**src/rtl/sync_byte_fifo.sv**
```systemverilog
// Single-clock byte FIFO with wrap-bit pointers, a registered read port,
// occupancy level and sticky overflow/underflow flags.
module sync_byte_fifo #(
  parameter int DATA_WIDTH    = 8,
  parameter int ADDRESS_WIDTH = 4
) (
  input  logic                     clk_i,
  input  logic                     clear_n,
  input  logic [DATA_WIDTH-1:0]    data,
  input  logic                     wrreq,
  output logic                     wrfull,
  output logic                     wrempty,
  input  logic                     rdreq,
  output logic [DATA_WIDTH-1:0]    q,
  output logic                     rdempty,
  output logic                     rdfull,
  output logic [ADDRESS_WIDTH:0]   level,
  output logic                     overflow,
  output logic                     underflow
);

  localparam int DEPTH = 1 << ADDRESS_WIDTH;
  localparam logic [ADDRESS_WIDTH:0] PTR_ONE = {{ADDRESS_WIDTH{1'b0}}, 1'b1};

  logic [DATA_WIDTH-1:0]  mem [DEPTH];
  logic [ADDRESS_WIDTH:0] wptr_reg, wptr_next;
  logic [ADDRESS_WIDTH:0] rptr_reg, rptr_next;
  logic [DATA_WIDTH-1:0]  q_reg;
  logic                   overflow_reg, underflow_reg;
  logic                   full, empty, wr_en, rd_en;

  // Equal pointers mean empty; same slot on opposite laps means full.
  assign empty = (wptr_reg == rptr_reg);
  assign full  = (wptr_reg[ADDRESS_WIDTH-1:0] == rptr_reg[ADDRESS_WIDTH-1:0]) &&
                 (wptr_reg[ADDRESS_WIDTH] != rptr_reg[ADDRESS_WIDTH]);

  // Blocking decisions use pre-edge flags only.
  assign wr_en = wrreq & ~full;
  assign rd_en = rdreq & ~empty;

  assign wptr_next = wr_en ? (wptr_reg + PTR_ONE) : wptr_reg;
  assign rptr_next = rd_en ? (rptr_reg + PTR_ONE) : rptr_reg;

  // Storage has no reset so it can map onto block RAM.
  always_ff @(posedge clk_i) begin
    if (clear_n && wr_en) begin
      mem[wptr_reg[ADDRESS_WIDTH-1:0]] <= data;
    end
  end

  always_ff @(posedge clk_i) begin
    if (!clear_n) begin
      wptr_reg      <= '0;
      rptr_reg      <= '0;
      q_reg         <= '0;
      overflow_reg  <= 1'b0;
      underflow_reg <= 1'b0;
    end else begin
      wptr_reg <= wptr_next;
      rptr_reg <= rptr_next;
      if (rd_en) begin
        q_reg <= mem[rptr_reg[ADDRESS_WIDTH-1:0]];
      end
      if (wrreq && full) begin
        overflow_reg <= 1'b1;
      end
      if (rdreq && empty) begin
        underflow_reg <= 1'b1;
      end
    end
  end

  assign q         = q_reg;
  assign wrfull    = full;
  assign rdfull    = full;
  assign wrempty   = empty;
  assign rdempty   = empty;
  assign level     = wptr_reg - rptr_reg;
  assign overflow  = overflow_reg;
  assign underflow = underflow_reg;

endmodule

```
**config.mk**
```make
export PLATFORM = ihp-sg13g2
export DESIGN_NAME = sync_byte_fifo
export DESIGN_NICKNAME = d
export VERILOG_FILES = /design/src/rtl/sync_byte_fifo.sv
export SDC_FILE = /design/constraint.sdc
export NUM_CORES = 1
export LEC_CHECK = 0
export ABC_AREA = 1
export BUFFER_PORTS_ARGS = -buffer_cell sg13g2_buf_2
export CORE_ASPECT_RATIO = 1.75
export CORE_MARGIN = 20
export CORE_UTILIZATION = 40
export CTS_BUF_LIST = sg13g2_buf_4
export CTS_CLUSTER_DIAMETER = 30
export DETAILED_ROUTE_END_ITERATION = 12
export GPL_TIMING_DRIVEN = 1
export PLACE_DENSITY = 0.63
export SLEW_MARGIN = 25
export SYNTH_ARGS = -nofsm -noshare
export SYNTH_HDL_FRONTEND = slang
export SYNTH_SLANG_ARGS = --single-unit
```
**constraint.sdc**
```tcl
create_clock -name clk_i -period 2.9 [get_ports clk_i]
set_input_delay 0.29 -clock clk_i [delete_from_list [all_inputs] [get_ports clk_i]]
set_output_delay 0.29 -clock clk_i [all_outputs]
set_load 0.01 [all_outputs]
```
==> results of run 1 <==
[final cells by class]
type                            instances  share of cell area [%]
Clock buffer                           49                    4.27
Clock inverter                         12                   0.393
Inverter                               27                   0.916
Multi-Input combinational cell        703                    38.9
Sequential cell                       148                    43.6
Tie cell                              148                    6.46
Timing Repair Buffer                  118                    5.47
[layer usage]
layer | GRT usage [%] | wire length, um
Metal2 | 20.9 | 17200
Metal3 | 11.2 | 12900
Metal4 | 0.346 | 1710
Metal5 | 0 | 25
[stage by stage]
stage          instance area [um2]  total power (W)  setup WS [ns]  hold WS, ns  util [%]
6_report                     16600          0.00466           1.05       0.0983      44.9
5_1_grt                      16600          0.00484          0.848       0.0571      44.9
4_1_cts                      16600          0.00467           1.05       0.0767      44.9
3_5_place_dp                 15900          0.00352           1.04        0.276      42.8
3_3_place_gp                 15900          0.00351           1.09        0.273      42.8
2_1_floorplan                16200          0.00335           1.70        0.263         -
[cells by family after synthesis]
| group | count (synthesis) | share of synthesized area (%) |
|---|---|---|
| buffers and inverters | 123 | 8.95 |
| flip-flops | 148 | 48.1 |
| AND/OR/NAND/NOR | 619 | 37.3 |
| XOR/XNOR | 12 | 1.15 |
| other | 1 | 0.0481 |
| AO/OA/AOI/OAI | 72 | 4.48 |
[final timing paths]
kind	end	slack [ns]	cells past startpoint
setup / recovery	mem[8][7]$_DFFE_PP_	1.05	9
hold reg to reg	mem[0][1]$_DFFE_PP_	0.29	2
hold / removal	mem[5][2]$_DFFE_PP_	0.1	3
setup reg to reg	mem[8][7]$_DFFE_PP_	1.05	9
[power breakdown]
group,switching (W),total [W],internal [W]
clock network,0.000545,0.00118,0.000629
logic,0.000310,0.000478,0.000168
registers,0.0000568,0.00301,0.00295
[worst register-to-register path: stages (launching register included)]
cell	delay, ns
dfrbpq_1	0.28
xnor2_1	0.17
nand2_2	0.06
nor3_2	0.06
nor3_2	0.13
buf_1	0.18
buf_1	0.16
nand3_1	0.52
nand2_2	0.11
nand2_2	0.05
[cell usage in the layout (no fill, tap or decap), drive strengths merged]
master | Yosys | final
a21o | 1 | 1
a21oi | 45 | 45
a22oi | 11 | 11
and2 | 4 | 4
buf | 96 | 167
dfrbpq | 148 | 148
inv | 27 | 39
nand2 | 306 | 306
nand2b | 49 | 49
nand3 | 216 | 216
nor2 | 27 | 27
nor2b | 9 | 9
nor3 | 8 | 8
o21ai | 15 | 15
tiehi | 1 | 148
xnor2 | 11 | 11
xor2 | 1 | 1
==> flow_metrics.tcl, run 1 <==
set metrics [dict create \
    num_io_pins 31 \
    path_cells "xnor2_1, nand2_2, nor3_2, nor3_2, buf_1, buf_1, nand3_1, nand2_2, nand2_2" \
    syn-cell-area_um2 15100 \
    maxCapViolCount 0 \
    cts_tree "done" \
    postSynthCellCount 975 \
    timing.fmax_ghz 0.539 \
    grt_use_total_pct 7.88 \
    worst_slew_pin_slew_ns 0.683 \
    critPathArrivalTime_ns 2.13 \
    first_pass_iters 4 \
    min-delay-path-class "input pin to flop" \
    synth-seq-cells 148 \
    ir_drop_v 0.00564 \
    num_rows 67 \
    placed_cells 1144 \
    powerDensity_nw_per_um2 280 \
    startpoint_type "flop" \
    synth_area_leaders "dfrbpq_1, nand3_1, nand2_2" \
    multi_input_area_um2 6480 \
    wl_per_cell_um 26.4 \
    portBuffers 30 \
    grt_overflow_total 0 \
    finalMaxSlewViolations 0 \
    fin_skew_ns 0.0104 \
    seq_area_frac_synth_pct 48.1 \
    die_w_um 187 \
    core-area_um2 37100 \
    via_per_inst 5.80 \
    synth_area_per_cell_um2 15.5 \
    start_util_pct 40.7 \
    tap_cells 0 \
    seq_area_um2 7250 \
    rsz0062_at_grt "no" \
    grt_max_degree 17 \
    timing.final.crit_share_pct 63.9 \
    slowest_stage "nand3_1" \
    antenna_cells 0 \
    post_cts_resized 0 \
    clk_latency_ns 0.39 \
    crit_start "rptr_reg[1]$_SDFFE_PN0P_" \
    crit_path_frequent_cell "nand2_2" \
    grt_pass1_wl_mm 48.7 \
    routed_wl_mm 31.9 \
    cts_setup_buffers 0 \
    drv_fanout 1 \
    htree_levels 5 \
    dr.first_iter.drc_count 397 \
    netlist.area_leader.share_pct 48.1 \
    ant_nets 0 \
    finalSetupViolations 0 \
    critPathKind "flop to flop" \
    synth.most_common_cell "nand3_1" \
    path_max_fanout 8 \
    grt_pass1_vias 6943 \
    cts.path.max_buffers 3 \
    cts_inserted_buffers 49 \
    die_y_um 297 \
    p_leak_nw 1330 \
    fillers 2336 \
    route.detailed.drc 0 \
    vias 6995 \
    r2r_start "rptr_reg[1]$_SDFFE_PN0P_" \
    finalNetCount 1207 \
    fin_crit_ns 1.85 \
    relSlewSlack_pct 72.8 \
    cts_root_buf "buf_4" \
    hpwl_mm 24.2 \
    gp_congestion 0.498 \
    yosys_warnings 1 \
    violations "max-fanout violations" \
    largest_register_ffs 128 \
    outcome "complete, but fails checks" \
    dieArea_um2 55500 \
    antenna_found_initial 0 \
    slowest_delay_ns 0.52 \
    setup_tns_ns 0 \
    layout.cells.non_filler 1205 \
    hp-start "data[2]" \
    synthToLayoutAreaGrowth_pct 10.3 \
    hold_violations 0 \
    crit_required_ns 3.18 \
    clkSinkCount 148 \
    path_buf_inv 2 \
    layout-drive-gt1-share_pct 20.7 \
    cts.clk_slew.worst_paths_ns 0.04 \
    yosysTopAreaCell "dfrbpq_1" \
    synth_cell_types 25 \
    critPathTopFamily "simple AND/OR/NAND/NOR gates" \
    synth_flop_cell "dfrbpq_1" \
    synth_common_cells "nand3_1, nand2_2, dfrbpq_1" \
    ctsHoldBuffers 0 \
    critPathCaptureType "flop" \
]
Power figures use the tool's default switching activity.
==> run 2, diff against run 1 <==
--- a/config.mk
+++ b/config.mk
@@ -5,7 +5,7 @@
 export SDC_FILE = /design/constraint.sdc
 export NUM_CORES = 1
 export LEC_CHECK = 0
-export ABC_AREA = 1
+export ABC_AREA = 0
 export BUFFER_PORTS_ARGS = -buffer_cell sg13g2_buf_2
 export CORE_ASPECT_RATIO = 1.75
 export CORE_MARGIN = 20
@@ -14,7 +14,7 @@
 export CTS_CLUSTER_DIAMETER = 30
 export DETAILED_ROUTE_END_ITERATION = 12
 export GPL_TIMING_DRIVEN = 1
-export PLACE_DENSITY = 0.63
+export PLACE_DENSITY = 0.64
 export SLEW_MARGIN = 25
 export SYNTH_ARGS = -nofsm -noshare
 export SYNTH_HDL_FRONTEND = slang
==> constraint.sdc (replaced) <==
create_clock -name clk_i -period 1.9 [get_ports clk_i]
set_input_delay 0.19 -clock clk_i [delete_from_list [all_inputs] [get_ports clk_i]]
set_output_delay 0.19 -clock clk_i [all_outputs]
set_load 0.01 [all_outputs]
==> run 2 against run 1 <==
  * The flow still finishes with violations (max-fanout violations)
  * Synthesized area fell by 15%
  * Critical path depth is 3 lower
  * Register-to-register slack got worse by 0.96 ns
==> flow_metrics.tcl, run 2 <==
set metrics [dict create \
    synthMuxAreaShare_pct 30.2 \
    synth_cell_types 27 \
    powerDensity_nw_per_um2 482 \
    synth-compound-area-share_pct 2.27 \
    timing.fmax_ghz 0.550 \
    rsz0062_at_grt "yes" \
    grt_use_total_pct 6.95 \
    cts.clk_slew.worst_paths_ns 0.04 \
    portBuffers 30 \
    crit_start "wptr_reg[2]$_SDFFE_PN0P_" \
    fillers 1800 \
    htree_levels 5 \
    maxCapViolCount 0 \
    hp-start "data[5]" \
    via_per_inst 6.02 \
    core-area_um2 31700 \
    first_pass_iters 5 \
    routed_wl_mm 24.6 \
    r2r_start "wptr_reg[2]$_SDFFE_PN0P_" \
    p_leak_nw 1110 \
    critPathCaptureType "flop" \
    antenna_cells 0 \
    tap_cells 0 \
    die_w_um 176 \
    grt_overflow_total 0 \
    outcome "complete, but fails checks" \
    largest_register_ffs 128 \
    num_io_pins 31 \
    yosys_warnings 1 \
    critPathKind "flop to flop" \
    finalMaxSlewViolations 0 \
    fin_crit_ns 1.82 \
    timing.final.crit_share_pct 95.7 \
    die_y_um 277 \
    min-delay-path-class "input pin to flop" \
    placed_cells 698 \
    fin_area_um2 15200 \
    yosys.area_share.simple_pct 5.18 \
    num_rows 62 \
    r2r_slack_ns 0.08 \
    clkSinkCount 148 \
    final_cell_mix "dfrbpq_1, tiehi, mux2_1" \
    synth.most_common_cell "dfrbpq_1" \
    hold_violations 0 \
    clk_latency_ns 0.39 \
    synthToLayoutAreaGrowth_pct 18.3 \
    ir_drop_v 0.00386 \
    synth_flop_cell "dfrbpq_1" \
    relSlewSlack_pct 61.5 \
    worst_slew_pin_slew_ns 0.966 \
    ant_nets 0 \
    postSynthCellCount 505 \
    fin_skew_ns 0.00968 \
    layout.cells.non_filler 766 \
    cts_inserted_buffers 49 \
    synth_area_leaders "dfrbpq_1, mux2_1, mux4_1" \
    synth_comb_area_leader "multiplexers" \
    r2r_cells 6 \
    synth_common_cells "dfrbpq_1, mux2_1, mux4_1" \
    grt_max_degree 17 \
    layout-drive-gt1-share_pct 12.7 \
    grt_pass1_wl_mm 36.8 \
    seq_area_um2 7250 \
    synth-seq-cells 148 \
    netlist.area_leader.share_pct 56.4 \
    synth_area_per_cell_um2 25.5 \
    dr.first_iter.drc_count 242 \
    cts.path.max_buffers 3 \
    min_path_cells 2 \
    route.detailed.drc 0 \
    synth-xor-area-share_pct 1.58 \
    multi_input_area_um2 5050 \
    gp_congestion 0.472 \
    start_util_pct 40.6 \
    startpoint_type "flop" \
    finalSetupViolations 0 \
    cts_tree "done" \
    antenna_found_initial 0 \
    drv_fanout 1 \
    violations "max-fanout violations" \
    vias 4614 \
    cts_root_buf "buf_4" \
    dieArea_um2 48700 \
    path_max_fanout 8 \
    crit_required_ns 2.17 \
    grt_pass1_vias 4907 \
    critPathArrivalTime_ns 2.08 \
    whs_ns 0.0519 \
    yosysTopAreaCell "dfrbpq_1" \
    post_dp_cell_area_um2 14300 \
    seq_area_frac_synth_pct 56.4 \
    wl_per_cell_um 32.1 \
    syn-cell-area_um2 12900 \
    finalNetCount 768 \
    hpwl_mm 18.0 \
]
[run 2: cell count changes in the layout (fill, tap and decap cells not counted), sizes merged, moves of 7 or more]
cell and change:
nand2 -294, nand3 -216, mux2 +130, nand2b -42, mux4 +40, a21oi -32
inv -19, buf -17, a22oi -11, dlygate4sd3 +7
[run 2: kinds of logic (layout without fill, tap and decap cells)]
family | count (synthesis) | after routing
compound gates | 31 | 31
flops | 148 | 148
simple gates | 78 | 78
other cells | 1 | 148
buf+inv | 63 | 177
mux | 170 | 170
xor+xnor | 14 | 14
[run 2: path summary, 6_finish.rpt]
check	endpoint
worst max-delay path	mem[11][1]$_DFFE_PP_
worst min register to register	overflow$_SDFFE_PN0P_
worst min-delay path	mem[4][5]$_DFFE_PP_
worst max register to register	mem[11][1]$_DFFE_PP_
[run 2: worst max-delay path: stages, from the launching register on]
cell and delay, ns:
dfrbpq_1 0.19, buf_1 0.12, buf_1 0.16, nor3_1 0.14
o21ai_1 0.16, nor2_1 0.63, mux2_1 0.29
[run 2: timing repair]
| action | in CTS | in global routing |
|---|---|---|
| setup buffers | 0 | 0 |
| setup endpoints to repair | 0 | 12 |
| hold buffers | 3 | 4 |
| gates resized for setup | 0 | 4 |
| hold endpoints to repair | 3 | 6 |
[run 2: layout make-up]
type	instances	share of cell area, %
Timing Repair Buffer	108	6.78
Tie cell	148	7.06
Clock inverter	12	0.429
Sequential cell	148	47.6
Inverter	8	0.286
Multi-Input combinational cell	293	33.2
Clock buffer	49	4.67
[run 2: stage by stage]
stage | setup TNS [ns] | util (%) | worst slack, ns | power [W]
5_1_grt | -0.111 | 48.0 | -0.0287 | 0.00759
3_3_place_gp | 0 | 45.2 | 0.0142 | 0.00560
3_5_place_dp | 0 | 45.2 | 0.0403 | 0.00561
6_report | 0 | 48.0 | 0.0817 | 0.00734
2_1_floorplan | 0 | - | 0.638 | 0.00536
4_1_cts | 0 | 47.8 | 0.0320 | 0.00736
[run 2: where the power goes]
part | switching [W] | internal [W]
registers | 0.0000942 | 0.00458
logic | 0.000388 | 0.000517
clock network | 0.000802 | 0.000959
total | 0.00128 | 0.00605
[run 2: metal layers]
| layer | part of all wire (%) | routed length, um | GRT usage, % |
|---|---|---|---|
| Metal2 | 58 | 14200 | 19.5 |
| Metal3 | 39 | 9560 | 9.36 |
| Metal4 | 3.2 | 798 | 0.121 |
| Metal5 | 0.045 | 11 | 0 |
==> run 3, diff against run 2 <==
==> constraint.sdc (replaced) <==
create_clock -name clk_i -period 1.9 [get_ports clk_i]
set_input_delay 0.095 -clock clk_i [delete_from_list [all_inputs] [get_ports clk_i]]
set_output_delay 0.095 -clock clk_i [all_outputs]
set_load 0.01 [all_outputs]
==> run 3 against run 2 <==
  * Global-route usage hardly changed
  * Clock-buffer cell count did not move
  * Non-clock buffer count is 4 higher
  * Sequential share of layout area shrank 0.12 points
  * Wire length grew 1.5%
  * Final cell count is 0.52% higher
  * Sequential power hardly changed
  * Utilization is 0.12 points higher
  * Register-to-register slack improved by 0.04 ns
  * Design area up 0.25%
  * The flow still finishes with violations (max-fanout violations)
  * Critical path depth is 1 higher
  * Maximum frequency rose by 2.2%
  * Largest cell class unchanged
  * Highest routed layer is now Metal4
==> flow_metrics.tcl, run 3 (same netlist as run 2, synthesis figures left out) <==
set metrics [dict create \
    cts_tree "done" \
    startpoint_type "flop" \
    slowest_delay_ns 0.32 \
    core-area_um2 31700 \
    r2r_start "rptr_reg[1]$_SDFFE_PN0P_" \
    relSlewSlack_pct 66.1 \
    cts_setup_buffers 0 \
    critPathCaptureType "flop" \
    die_y_um 277 \
    grt_pass1_wl_mm 37.2 \
    fin_area_um2 15300 \
    worst_slew_pin_slew_ns 0.850 \
    start_util_pct 40.6 \
    finalWorstSetupSlack_ns 0.121 \
    ir_drop_v 0.00926 \
    hpwl_mm 18.0 \
    hold_violations 0 \
    route.detailed.drc 0 \
    path_cells "buf_1, buf_1, buf_2, mux4_1, mux4_1, nor2_1, nor2_1" \
    largest_register_ffs 128 \
    critPathTopFamily "buffers and inverters" \
    synthToLayoutAreaGrowth_pct 18.6 \
    dr.first_iter.drc_count 228 \
    slowest_stage "buf_1" \
    clk_latency_ns 0.39 \
    antenna_cells 0 \
    grt_max_degree 17 \
    num_io_pins 31 \
    portBuffers 30 \
    cts.path.max_buffers 3 \
    crit_required_ns 2.17 \
    grt_overflow_total 0 \
    r2r_slack_ns 0.12 \
    finalSetupViolations 0 \
    critPathKind "flop to flop" \
    layout-drive-gt1-share_pct 12.6 \
    maxCapViolCount 0 \
    fin_crit_ns 1.78 \
    antenna_found_initial 0 \
    cts_root_buf "buf_4" \
    drv_fanout 1 \
    cts_inserted_buffers 49 \
    cts.clk_slew.worst_paths_ns 0.04 \
    rsz0062_at_grt "no" \
    powerDensity_nw_per_um2 483 \
    p_leak_nw 1100 \
    clkSinkCount 148 \
    htree_levels 5 \
    violations "max-fanout violations" \
    hp-start "data[2]" \
    num_rows 62 \
    gp_congestion 0.475 \
    timing.fmax_ghz 0.562 \
    dieArea_um2 48700 \
    routed_wl_mm 24.9 \
    outcome "complete, but fails checks" \
    grt_use_total_pct 6.98 \
    wl_per_cell_um 32.4 \
    fillers 1780 \
    timing.final.crit_share_pct 93.6 \
    min-delay-path-class "input pin to flop" \
    tap_cells 0 \
    ant_nets 0 \
    fin_skew_ns 0.0162 \
    path_max_fanout 8 \
    final_cell_mix "dfrbpq_1, tiehi, mux2_1" \
    first_pass_iters 4 \
    via_per_inst 6.03 \
    finalNetCount 772 \
    finalMaxSlewViolations 0 \
    crit_start "rptr_reg[1]$_SDFFE_PN0P_" \
    vias 4644 \
    grt_pass1_vias 4949 \
    path_buf_inv 3 \
    die_w_um 176 \
    post_dp_cell_area_um2 14300 \
    critPathArrivalTime_ns 2.05 \
    place_ws_ns -0.0305 \
]
## run 3: through the flow
step	hold WS (ns)	power, W	TNS, ns	std cells	utilization, %
after floorplan	0.213	0.00536	0	652	-
after global placement	0.272	0.00560	-0.0708	698	45.0
after detailed placement	0.281	0.00561	-0.0581	698	45.0
after CTS	0.242	0.00738	0	770	48.0
after global routing	0.238	0.00760	0	770	48.1
final	0.265	0.00737	0	770	48.1
## run 3: final timing paths
kind         cells after the start                     end
max                              7       q[5]$_SDFFE_PN0P_
min                              3     mem[1][2]$_DFFE_PP_
max reg2reg                      7       q[5]$_SDFFE_PN0P_
min reg2reg                      2  underflow$_SDFFE_PN0P_
## run 3: routing by layer
layer / vias up / global-route usage, % / routed length [um]
Metal5: - / 0 / 0
Metal4: 0 / 0.00927 / 846
Metal3: 116 / 9.53 / 9700
Metal2: 2177 / 19.6 / 14400
Metal1: 2351 / - / -
## run 3: worst min-delay path, cell delays in order
cell	delay, ns
dlygate4sd3_1	0.34
buf_2	0.07
mux2_1	0.08
## run 3: what timing repair did
action                                  CTS  global route
gates resized for setup                   3             5
hold buffers                             11             0
endpoints found under the setup margin    5            12
endpoints found under the hold margin    26             0
## run 3: layout make-up
type | count | area (um2) | area share, %
Sequential cell | 148 | 7250 | 47.5
Multi-Input combinational cell | 293 | 5060 | 33.1
Tie cell | 148 | 1070 | 7.04
Timing Repair Buffer | 112 | 1060 | 6.94
Clock buffer | 49 | 711 | 4.66
Clock inverter | 12 | 65.3 | 0.428
Inverter | 8 | 43.5 | 0.285
## run 3: power by group
| group | internal [W] | switching, W |
|---|---|---|
| registers | 0.00458 | 0.0000975 |
| logic | 0.000522 | 0.000391 |
| clock network | 0.000960 | 0.000828 |
